<file path="src/rtl/loop_addr_gen_pkg.sv">
// loop_addr_gen_pkg: shared state encoding and default widths for the loop
// address generator.
// Latency: n/a (declarations only).
// Backpressure: n/a.
package loop_addr_gen_pkg;

  // Default widths; instances may override them through module parameters.
  localparam int DEF_LOOP_ID_W = 5;
  localparam int DEF_ADDR_W    = 16;
  localparam int DEF_STRIDE_W  = 16;

  // Block state. IDLE must stay 0 so reset and the encoding agree.
  typedef enum logic {
    IDLE   = 1'b0,
    ACTIVE = 1'b1
  } state_e;

endpackage

</file>
<file path="src/rtl/loop_addr_tbl.sv">
// loop_addr_tbl: per-loop register file holding stride and saved offset,
// one write port per table, both read combinationally at one shared index.
// Latency: writes visible the cycle after the write; reads are same-cycle.
// Backpressure: none; every write is accepted.
//
// Ports:
//   clk, reset_n                              clock, async active-low reset
//   stride_we / stride_waddr / stride_wdat    stride table write port
//   offset_we / offset_waddr / offset_wdat    offset table write port
//   rd_idx                                    shared read index
//   stride_rd / offset_rd                     combinational read data
module loop_addr_tbl
  import loop_addr_gen_pkg::*;
#(
  parameter int LOOP_ID_W = DEF_LOOP_ID_W,
  parameter int ADDR_W    = DEF_ADDR_W,
  parameter int STRIDE_W  = DEF_STRIDE_W
) (
  input  logic                 clk,
  input  logic                 reset_n,
  input  logic                 stride_we,
  input  logic [LOOP_ID_W-1:0] stride_waddr,
  input  logic [STRIDE_W-1:0]  stride_wdat,
  input  logic                 offset_we,
  input  logic [LOOP_ID_W-1:0] offset_waddr,
  input  logic [ADDR_W-1:0]    offset_wdat,
  input  logic [LOOP_ID_W-1:0] rd_idx,
  output logic [STRIDE_W-1:0]  stride_rd,
  output logic [ADDR_W-1:0]    offset_rd
);

  localparam int DEPTH = 1 << LOOP_ID_W;

  logic [STRIDE_W-1:0] stride_tbl [DEPTH];
  logic [ADDR_W-1:0]   offset_tbl [DEPTH];

  always_ff @(posedge clk or negedge reset_n) begin
    if (!reset_n) begin
      for (int i = 0; i < DEPTH; i++) begin
        stride_tbl[i] <= '0;
      end
    end else if (stride_we) begin
      stride_tbl[stride_waddr] <= stride_wdat;
    end
  end

  always_ff @(posedge clk or negedge reset_n) begin
    if (!reset_n) begin
      for (int i = 0; i < DEPTH; i++) begin
        offset_tbl[i] <= '0;
      end
    end else if (offset_we) begin
      offset_tbl[offset_waddr] <= offset_wdat;
    end
  end

  // Reads see the pre-write contents on a same-cycle write to the same entry.
  assign stride_rd = stride_tbl[rd_idx];
  assign offset_rd = offset_tbl[rd_idx];

endmodule

</file>
<file path="src/rtl/loop_addr_gen.sv">
// loop_addr_gen: turns the loop controller's event stream into one buffer
// address per innermost iteration (base + sum of iter_k * stride_k).
// Latency: addr_out/addr_out_v registered, one cycle after the fire cycle;
// one address per cycle. Backpressure: stall suppresses the fire and
// addr_out holds its last value while addr_out_v drops.
//
// Build option: define LOOP_ADDR_GEN_BOUND_CHECK_EN to add the
// cfg_addr_limit input and the sticky addr_oob detector; otherwise addr_oob
// is tied low.
//
// Ports:
//   clk, reset_n                      clock, async active-low reset
//   cfg_base_addr_v / cfg_base_addr   base address load
//   cfg_addr_limit                    bound (bound-check builds only)
//   cfg_stride_v / cfg_stride / cfg_stride_loop_id   stride table write
//   loop_*, stall, done               controller event stream
//   addr_out / addr_out_v             generated address
//   addr_done, addr_busy, addr_oob    status
module loop_addr_gen
  import loop_addr_gen_pkg::*;
#(
  parameter int LOOP_ID_W = DEF_LOOP_ID_W,
  parameter int ADDR_W    = DEF_ADDR_W,
  parameter int STRIDE_W  = DEF_STRIDE_W
) (
  input  logic                 clk,
  input  logic                 reset_n,
  input  logic                 cfg_base_addr_v,
  input  logic [ADDR_W-1:0]    cfg_base_addr,
`ifdef LOOP_ADDR_GEN_BOUND_CHECK_EN
  input  logic [ADDR_W-1:0]    cfg_addr_limit,
`endif
  input  logic                 cfg_stride_v,
  input  logic [STRIDE_W-1:0]  cfg_stride,
  input  logic [LOOP_ID_W-1:0] cfg_stride_loop_id,
  input  logic [LOOP_ID_W-1:0] loop_index,
  input  logic                 loop_index_valid,
  input  logic                 loop_last_iter,
  input  logic                 loop_init,
  input  logic                 loop_enter,
  input  logic                 loop_exit,
  input  logic                 stall,
  input  logic                 done,
  output logic [ADDR_W-1:0]    addr_out,
  output logic                 addr_out_v,
  output logic                 addr_done,
  output logic                 addr_busy,
  output logic                 addr_oob
);

  state_e              state_q, state_d;
  logic [ADDR_W-1:0]   addr_q, addr_d;
  logic [ADDR_W-1:0]   base_q;

  logic [STRIDE_W-1:0] stride_rd;
  logic [ADDR_W-1:0]   offset_rd;
  logic [ADDR_W-1:0]   stride_ext;
  logic [ADDR_W-1:0]   step_addr;
  logic [ADDR_W-1:0]   exit_addr;

  logic                offset_we;
  logic [ADDR_W-1:0]   offset_wdat;

  logic                active;
  logic                fire;
  logic                exit_upd;

  // ---------------------------------------------------------------------
  // Stride / saved-offset tables, both read at the controller's loop_index
  // ---------------------------------------------------------------------
  loop_addr_tbl #(
    .LOOP_ID_W (LOOP_ID_W),
    .ADDR_W    (ADDR_W),
    .STRIDE_W  (STRIDE_W)
  ) u_tbl (
    .clk          (clk),
    .reset_n      (reset_n),
    .stride_we    (cfg_stride_v),
    .stride_waddr (cfg_stride_loop_id),
    .stride_wdat  (cfg_stride),
    .offset_we    (offset_we),
    .offset_waddr (loop_index),
    .offset_wdat  (offset_wdat),
    .rd_idx       (loop_index),
    .stride_rd    (stride_rd),
    .offset_rd    (offset_rd)
  );

  // Strides are unsigned; all sums wrap silently modulo 2^ADDR_W.
  assign stride_ext = ADDR_W'(stride_rd);
  assign step_addr  = addr_q + stride_ext;
  assign exit_addr  = offset_rd + stride_ext;

  assign active   = (state_q == ACTIVE);
  // A same-cycle exit takes precedence, so it also suppresses the fire.
  assign fire     = loop_index_valid && !stall && active && !loop_exit;
  // Exiting into a loop that still has iterations left: advance that loop's
  // saved offset by one of its strides and restart the running address there.
  assign exit_upd = loop_exit && !loop_last_iter;

  // ---------------------------------------------------------------------
  // State machine
  // ---------------------------------------------------------------------
  always_ff @(posedge clk or negedge reset_n) begin
    if (!reset_n) begin
      state_q <= IDLE;
    end else begin
      state_q <= state_d;
    end
  end

  always_comb begin
    state_d = state_q;
    case (state_q)
      IDLE:    if (loop_init) state_d = ACTIVE;
      ACTIVE:  if (done)      state_d = IDLE;
      default: state_d = IDLE;
    endcase
  end

  // ---------------------------------------------------------------------
  // Running address and offset-table update
  // Priority: loop_init > loop_exit > loop_enter for the single offset
  // write port; loop_init > loop_exit > fire for the running address.
  // ---------------------------------------------------------------------
  always_comb begin
    addr_d      = addr_q;
    offset_we   = 1'b0;
    offset_wdat = addr_q;
    if (loop_init) begin
      addr_d      = base_q;
      offset_we   = 1'b1;
      offset_wdat = base_q;
    end else begin
      if (exit_upd) begin
        addr_d      = exit_addr;
        offset_we   = 1'b1;
        offset_wdat = exit_addr;
      end else if (loop_enter) begin
        offset_we   = 1'b1;
        offset_wdat = addr_q;
      end
      // On the final iteration the address holds; the following exit
      // repositions it from the outer loop's saved offset.
      if (fire && !loop_last_iter) begin
        addr_d = step_addr;
      end
    end
  end

  always_ff @(posedge clk or negedge reset_n) begin
    if (!reset_n) begin
      addr_q <= '0;
      base_q <= '0;
    end else begin
      addr_q <= addr_d;
      // loop_init in the same cycle has already consumed the old base_q.
      if (cfg_base_addr_v) begin
        base_q <= cfg_base_addr;
      end
    end
  end

  // ---------------------------------------------------------------------
  // Registered outputs
  // ---------------------------------------------------------------------
  always_ff @(posedge clk or negedge reset_n) begin
    if (!reset_n) begin
      addr_out   <= '0;
      addr_out_v <= 1'b0;
      addr_done  <= 1'b0;
    end else begin
      addr_out_v <= fire;
      addr_done  <= done;
      if (fire) begin
        addr_out <= addr_q;
      end
    end
  end

  assign addr_busy = active;

  // ---------------------------------------------------------------------
  // Optional out-of-bounds detector
  // ---------------------------------------------------------------------
`ifdef LOOP_ADDR_GEN_BOUND_CHECK_EN
  logic [ADDR_W-1:0] limit_q;
  logic              oob_q;

  always_ff @(posedge clk or negedge reset_n) begin
    if (!reset_n) begin
      limit_q <= '0;
      oob_q   <= 1'b0;
    end else begin
      if (cfg_base_addr_v) begin
        limit_q <= cfg_addr_limit;
      end
      // Sticky until the next run starts.
      if (loop_init) begin
        oob_q <= 1'b0;
      end else if (fire && (addr_q >= limit_q)) begin
        oob_q <= 1'b1;
      end
    end
  end

  assign addr_oob = oob_q;
`else
  assign addr_oob = 1'b0;
`endif

endmodule
</file>
<file path="config.mk">
export PLATFORM = ihp-sg13g2
export DESIGN_NAME = loop_addr_gen
export DESIGN_NICKNAME = d
export VERILOG_FILES = /design/src/rtl/loop_addr_gen_pkg.sv /design/src/rtl/loop_addr_tbl.sv /design/src/rtl/loop_addr_gen.sv
export SDC_FILE = /design/constraint.sdc
export NUM_CORES = 2
export LEC_CHECK = 0
export BUFFER_PORTS_ARGS = -buffer_cell sg13g2_buf_2
export CORE_ASPECT_RATIO = 0.8
export CORE_MARGIN = 24
export CORE_UTILIZATION = 55
export CTS_BUF_LIST = sg13g2_buf_4
export DETAILED_ROUTE_END_ITERATION = 12
export GPL_ROUTABILITY_DRIVEN = 0
export MAX_ROUTING_LAYER = Metal4
export PLACE_DENSITY = 0.77
export SYNTH_ARGS = -nofsm -noshare
export SYNTH_HDL_FRONTEND = slang
export SYNTH_HIERARCHICAL = 1
export SYNTH_SLANG_ARGS = --single-unit
</file>
<file path="constraint.sdc">
create_clock -name clk -period 3.15 [get_ports clk]
set_input_delay 0 -clock clk [delete_from_list [all_inputs] [get_ports clk]]
set_output_delay 0 -clock clk [all_outputs]
set_load 0.02 [all_outputs]
</file>
======== After elaboration in Yosys (flattened, before gate mapping) ========
Index checks and enable logic that the tools add are counted.
operators by class
  mux-type cells .......................... 22
  $mul .................................... 0
  bitwise gates (word level) .............. 3
  magnitude comparators ................... 4
  reductions and logical operators ........ 10
  equal/unequal tests ..................... 0
  shifts and indexed selects .............. 0
  div/mod/pow operators ................... 0
  $add $sub $neg .......................... 2
operators with widths
  operator              count
  $bwmux W512           2
  $bmux W16 S5          2
  $demux W16 S5         2
  $mux W16              10
  $add A16 B16 Y16      2
  $ge A6 B6 Y1 const B  2
  $lt A6 B1 Y1 const B  2
  $not A5 Y6            2
  $logic_and A1 B1 Y1   7
  $mux W1               5
  $logic_not A1 Y1      3
  $pmux W1 S2           1
  $not A1 Y1            1
storage, ports and cells
  input port bits ......................... 53
  register bits after elaboration ......... 1075
  memories ................................ 0
  ROM bits ................................ 0
  memory bits (writable) .................. 0
  bits in latches ......................... 0
  word-level logic and storage cells ...... 111
  output and inout bits ................... 20

======== Logic depth before layout (Yosys ltp) ========
  depth in word-level cells ............... 8
  depth in mapped cells ................... 24
  mapped depth without buffers ............ 17

======== Cells and area by module ========
Netlist, hierarchy kept.
by module, submodules not included
  module         area each (µm²)  seq. area each (µm²)  times used  cells an instance
  loop_addr_tbl  91137.2          50164.5               1           3208
  loop_addr_gen  7342.5           2498.4                1           507

======== Worst setup path before layout ========
Ideal clock, no wire load.
  kind .................................... input to register
  from .................................... input port loop_index[3]
  to ...................................... register u_tbl/offset_tbl[463] in the netlist's numbering
  data arrival time ....................... 2.848 ns
  required time ........................... 3.032 ns
  setup time .............................. 0.118 ns
  setup slack ............................. 0.184 ns
  buffers on the path ..................... 6
  cell stages on the path ................. 23
  cell sequence ........................... buf_8 -> buf_16 -> buf_16 -> mux4_1 -> or2_1 -> o21ai_1 -> nor4_2 -> buf_16 -> nand3_1 -> a221oi_1 -> o21ai_1 -> a21oi_2 -> o21ai_1 -> a21o_1 -> a221oi_1 -> a21oi_2 -> o21ai_1 -> a21oi_1 -> nand3b_1 -> a21oi_1 -> buf_1 -> buf_1 -> mux2_1
between the ends
  cells in the longest elaborated chain, start to end .. 8
  elaborated cells on any way between the ends .. 16
  classes of those cells .................. add/sub: 1; order compare: 2; mux: 11; bitwise: 1; reduce/logical: 1
RTL lines
  what                                          line                  source
  start, declared                               loop_addr_gen.sv:36   input logic [LOOP_ID_W-1:0] loop_index,
  $not A5 Y6 (not written as such)              loop_addr_tbl.sv:58   assign stride_rd = stride_tbl[rd_idx];
  $bmux W16 S5                                  loop_addr_tbl.sv:58
  $mux W16 (not written as such) (2 in series)  loop_addr_tbl.sv:58
  via stride_ext[0]                             loop_addr_gen.sv:57   logic [ADDR_W-1:0] stride_ext;
  $add A16 B16 Y16                              loop_addr_gen.sv:92   assign exit_addr = offset_rd + stride_ext;
  $mux W16                                      --
  $mux W16                                      loop_addr_gen.sv:130  if (loop_init) begin
  via offset_wdat[15]                           loop_addr_gen.sv:62   logic [ADDR_W-1:0] offset_wdat;
  $bwmux W512                                   loop_addr_tbl.sv:53   offset_tbl[offset_waddr] <= offset_wdat;
  end signal, assigned by index                 loop_addr_tbl.sv:53
  end, declared                                 loop_addr_tbl.sv:35   logic [ADDR_W-1:0] offset_tbl [DEPTH];
The timed path passes the listed nets, and every way through them passes these cells. The select of a mux whose other input is x is not followed.
A chain may end at the register's enable or synchronous reset.

======== Worst setup path in the final report ========
  from .................................... register u_tbl/stride_tbl[128] in the netlist's numbering
  to ...................................... register u_tbl/offset_tbl[511] in the netlist's numbering
between the ends
  cells in the longest elaborated chain, start to end .. 7
RTL lines
  what                                          line                  source
  start, declared                               loop_addr_tbl.sv:34   logic [STRIDE_W-1:0] stride_tbl [DEPTH];
  start signal, assigned by index               loop_addr_tbl.sv:43   stride_tbl[stride_waddr] <= stride_wdat;
  $bmux W16 S5                                  loop_addr_tbl.sv:58
  $mux W16 (not written as such) (2 in series)  loop_addr_tbl.sv:58
  via stride_ext[0]                             loop_addr_gen.sv:57
  $add A16 B16 Y16                              loop_addr_gen.sv:92
  $mux W16                                      --
  $mux W16                                      loop_addr_gen.sv:130
  via offset_wdat[15]                           loop_addr_gen.sv:62
  $bwmux W512                                   loop_addr_tbl.sv:53
The timed path passes the listed nets, and every way through them passes these cells. The select of a mux whose other input is x is not followed.

==> results.sh <==
export IMPL_cts_buffer_depth=4
export IMPL_numCtsBuffers=224
export IMPL_tritoncts="done"
export IMPL_grt_pass1_vias=35800
export IMPL_crit_type="flip-flop to flip-flop"
export IMPL_syn_to_final_growth_pct=7.26
export IMPL_drv_cap=0
export IMPL_cp_required_ns=3.67
export IMPL_cp_max_fo=8
export IMPL_wl_metal2_um=90300
export IMPL_maxSlewViolCount=0
export IMPL_drive_gt1_frac=0.146
export IMPL_skew_ns=0.0390
export IMPL_portBuffers=71
export IMPL_powerDensity_nw_per_um2=344
export IMPL_slew_headroom=0.683
export IMPL_cp_arrival_ns=3.83
export IMPL_holdWs_ns=0.0830
export IMPL_core_um2=177000
export IMPL_min_period_ns=3.30
export IMPL_ioPinCount=73
export IMPL_wl_metal4_um=4040
export IMPL_dpl_worst_slack_ns=-0.304
export IMPL_synth_yosys_seq_area_share=0.535
export IMPL_synth_warning_count=4
export IMPL_viasPerCell=6.95
export IMPL_first_iter_violations=1494
export IMPL_grt_antenna_before_repair=1
export IMPL_startpoint_type="flip-flop"
export IMPL_htreeDepth=5
export IMPL_max_freq_mhz=303
export IMPL_synth_distinct_cells=38
export IMPL_power_total_mw=36.4
export IMPL_finalSetupTns_ns=-10.48
export IMPL_die_w_um=521
export IMPL_setup_viol=152
export IMPL_cts_root_buffer="buf_4"
export IMPL_nets=4654
export IMPL_fin_ws_ns=-0.152
export IMPL_avgRoutedWirePerCell_um=40.5
export IMPL_firstDrtPassIters=5
export IMPL_wl_metal3_um=96900
export IMPL_synth_seq_cells=1075
export IMPL_cp_end_kind="flip-flop"
export IMPL_ys_flop_type="dfrbpq_1"
export IMPL_vias=32800
export IMPL_syn_area_um2=98500
export IMPL_hpwl_um=144000
export IMPL_min_period_over_period=1.05
export IMPL_maxUsedRoutingLayer="Metal4"
export IMPL_track_usage=0.149
export IMPL_rows=99
export IMPL_max_slew_worst_pin_slew_ns=0.795
export IMPL_routed_wl_um=191000
export IMPL_n_fill_cell=8247
export IMPL_nWellTaps=0
export IMPL_grt_pass1_wl_um=283000
export IMPL_start_util=0.557
export IMPL_outcome="finished with violations"
export IMPL_peakVddDrop_mv=5.97
export IMPL_p_leak_nw=5250
export IMPL_netlist_instances=3715
export IMPL_die_area_um2=222000
export IMPL_rsz0062_at_grt="yes"
export IMPL_avgSynthCellArea_um2=26.5
export IMPL_die_h_um=426
export IMPL_worstRegToRegCells=23
export IMPL_violations="fanout limit, setup timing"
export IMPL_syn_nets=3768
export IMPL_clkSinkCount=1075
export IMPL_route_detailed_drc=0
export IMPL_final_antenna_net_count=0
export IMPL_hp_class="input port to flip-flop"
export IMPL_finalHoldViolCount=0
export IMPL_clock_latency_ns=0.66
export IMPL_drv_fanout=1
export IMPL_grt_overflow=0
export IMPL_hold_depth=4
export IMPL_cts_clk_slew_worst_paths_ns=0.05
export IMPL_grt_max_degree=17
## flip-flops by register name, summed over array words and instances, names as in the netlist
register          cells
addr_q               16
base_q               16
addr_busy             1
addr_done             1
addr_out_v            1
u_tbl/stride_tbl    512
u_tbl/offset_tbl    512
addr_out             16
## what timing repair did
item	CTS	global route
endpoints found under the hold margin	576	8
gates resized for setup	4	45
endpoints found under the setup margin	31	253
hold buffers	103	3
pin swaps	11	21
setup buffers	27	15
## logic make-up (layout without fill, tap and decap cells)
group | count (synthesis) | after routing | synth area share
muxes | 1363 | 1363 | 0.294
DFF | 1075 | 1075 | 0.535
and+or+nand+nor | 530 | 530 | 0.0516
buffers and inverters | 453 | 1455 | 0.0877
AOI/OAI and AO/OA | 237 | 237 | 0.0231
xor gates and xnor gates | 56 | 56 | 0.00825
other | 1 | 2 | 0.0000737
## cells in the mapped netlist, types with 10 or more instances
cell / number / area (µm²)
dfrbpq_1: 1075 / 52700
nor3_1: 22 / 200
or4_1: 10 / 145
nor2_1: 151 / 1100
a21oi_1: 43 / 390
xor2_1: 14 / 203
nor2b_1: 13 / 118
nor2_2: 33 / 359
a22oi_1: 13 / 141
buf_1: 158 / 1150
nand2_1: 50 / 363
buf_2: 13 / 118
mux4_1: 214 / 8150
inv_1: 31 / 169
o21ai_1: 160 / 1450
nand2b_1: 20 / 181
buf_16: 72 / 3270
a221oi_1: 11 / 160
or2_1: 98 / 889
nor4_2: 22 / 479
buf_4: 31 / 450
nand3b_1: 15 / 191
nand3_1: 19 / 172
xnor2_1: 42 / 610
nor4_1: 30 / 327
buf_8: 148 / 3490
mux2_1: 1149 / 20800
## routing by layer
metal	global-route usage	vias up
Metal1	-	16300
Metal2	0.232	15900
Metal3	0.201	569
Metal4	0.00271	0
Metal5	-	-
## cell usage in the layout, fill, tap and decap left out, drive strengths merged, types with 29 or more instances in the layout
| cell type | n |
|---|---|
| mux2 | 1149 |
| a21oi | 45 |
| or2 | 98 |
| o21ai | 160 |
| mux4 | 214 |
| buf | 1215 |
| nor2 | 184 |
| nand2 | 58 |
| dlygate4sd3 | 106 |
| nand2b | 29 |
| dfrbpq | 1075 |
| nor4 | 52 |
| inv | 134 |
| xnor2 | 42 |
## layout make-up
type | count | area, µm² | area share
Antenna cell | 1 | 5.44 | 0.0000515
Sequential cell | 1075 | 52700 | 0.499
Inverter | 31 | 169 | 0.00160
Clock inverter | 103 | 630 | 0.00596
Multi-Input combinational cell | 2186 | 37200 | 0.353
Timing Repair Buffer | 1082 | 11400 | 0.108
Clock buffer | 239 | 3470 | 0.0328
Tie cell | 1 | 7.26 | 0.0000687
## worst max-delay path: stages (launching register included)
cell,delay [ns]
dfrbpq_1,0.19
mux4_1,0.16
or2_1,0.07
o21ai_1,0.14
nor4_2,0.29
buf_8,0.15
nand3_1,0.12
buf_2,0.12
a22oi_1,0.14
a221oi_1,0.16
buf_1,0.10
nand3_1,0.04
o21ai_1,0.10
a21o_1,0.14
a221oi_1,0.21
a21oi_2,0.11
o21ai_1,0.13
a21oi_1,0.10
nand3b_1,0.17
a21oi_2,0.16
buf_8,0.12
buf_16,0.08
buf_2,0.08
mux2_1,0.09
## path summary, 6_finish.rpt
path	from	end	slack [ns]
worst max register to register	u_tbl/stride_tbl[128]$_DFFE_PN0P_	u_tbl/offset_tbl[511]$_DFFE_PN0P_	-0.15
worst max-delay path	u_tbl/stride_tbl[128]$_DFFE_PN0P_	u_tbl/offset_tbl[511]$_DFFE_PN0P_	-0.15
worst min register to register	addr_out[12]$_DFFE_PN0P_	addr_out[12]$_DFFE_PN0P_	0.29
max in group asynchronous	reset_n	u_tbl/offset_tbl[197]$_DFFE_PN0P_	1.91
min in group asynchronous	reset_n	u_tbl/offset_tbl[217]$_DFFE_PN0P_	0.20
worst min-delay path	cfg_stride[1]	u_tbl/stride_tbl[449]$_DFFE_PN0P_	0.08
## power breakdown
| part | internal (mW) | total (mW) | switching (mW) |
|---|---|---|---|
| logic | 3.53 | 5.83 | 2.30 |
| registers | 22.9 | 24.2 | 1.26 |
| clock network | 2.91 | 6.33 | 3.42 |
| total | 29.4 | 36.4 | 6.98 |
## per-stage QoR
| stage | area (µm²) | cells | utilization |
|---|---|---|---|
| 2_1_floorplan | 98500 | 3715 | - |
| 3_3_place_gp | 99200 | 4234 | 0.561 |
| 3_5_place_dp | 99200 | 4234 | 0.561 |
| 4_1_cts | 105000 | 4706 | 0.595 |
| 5_1_grt | 106000 | 4718 | 0.597 |
| 6_report | 106000 | 4718 | 0.597 |
Power figures use the tool's default switching activity.
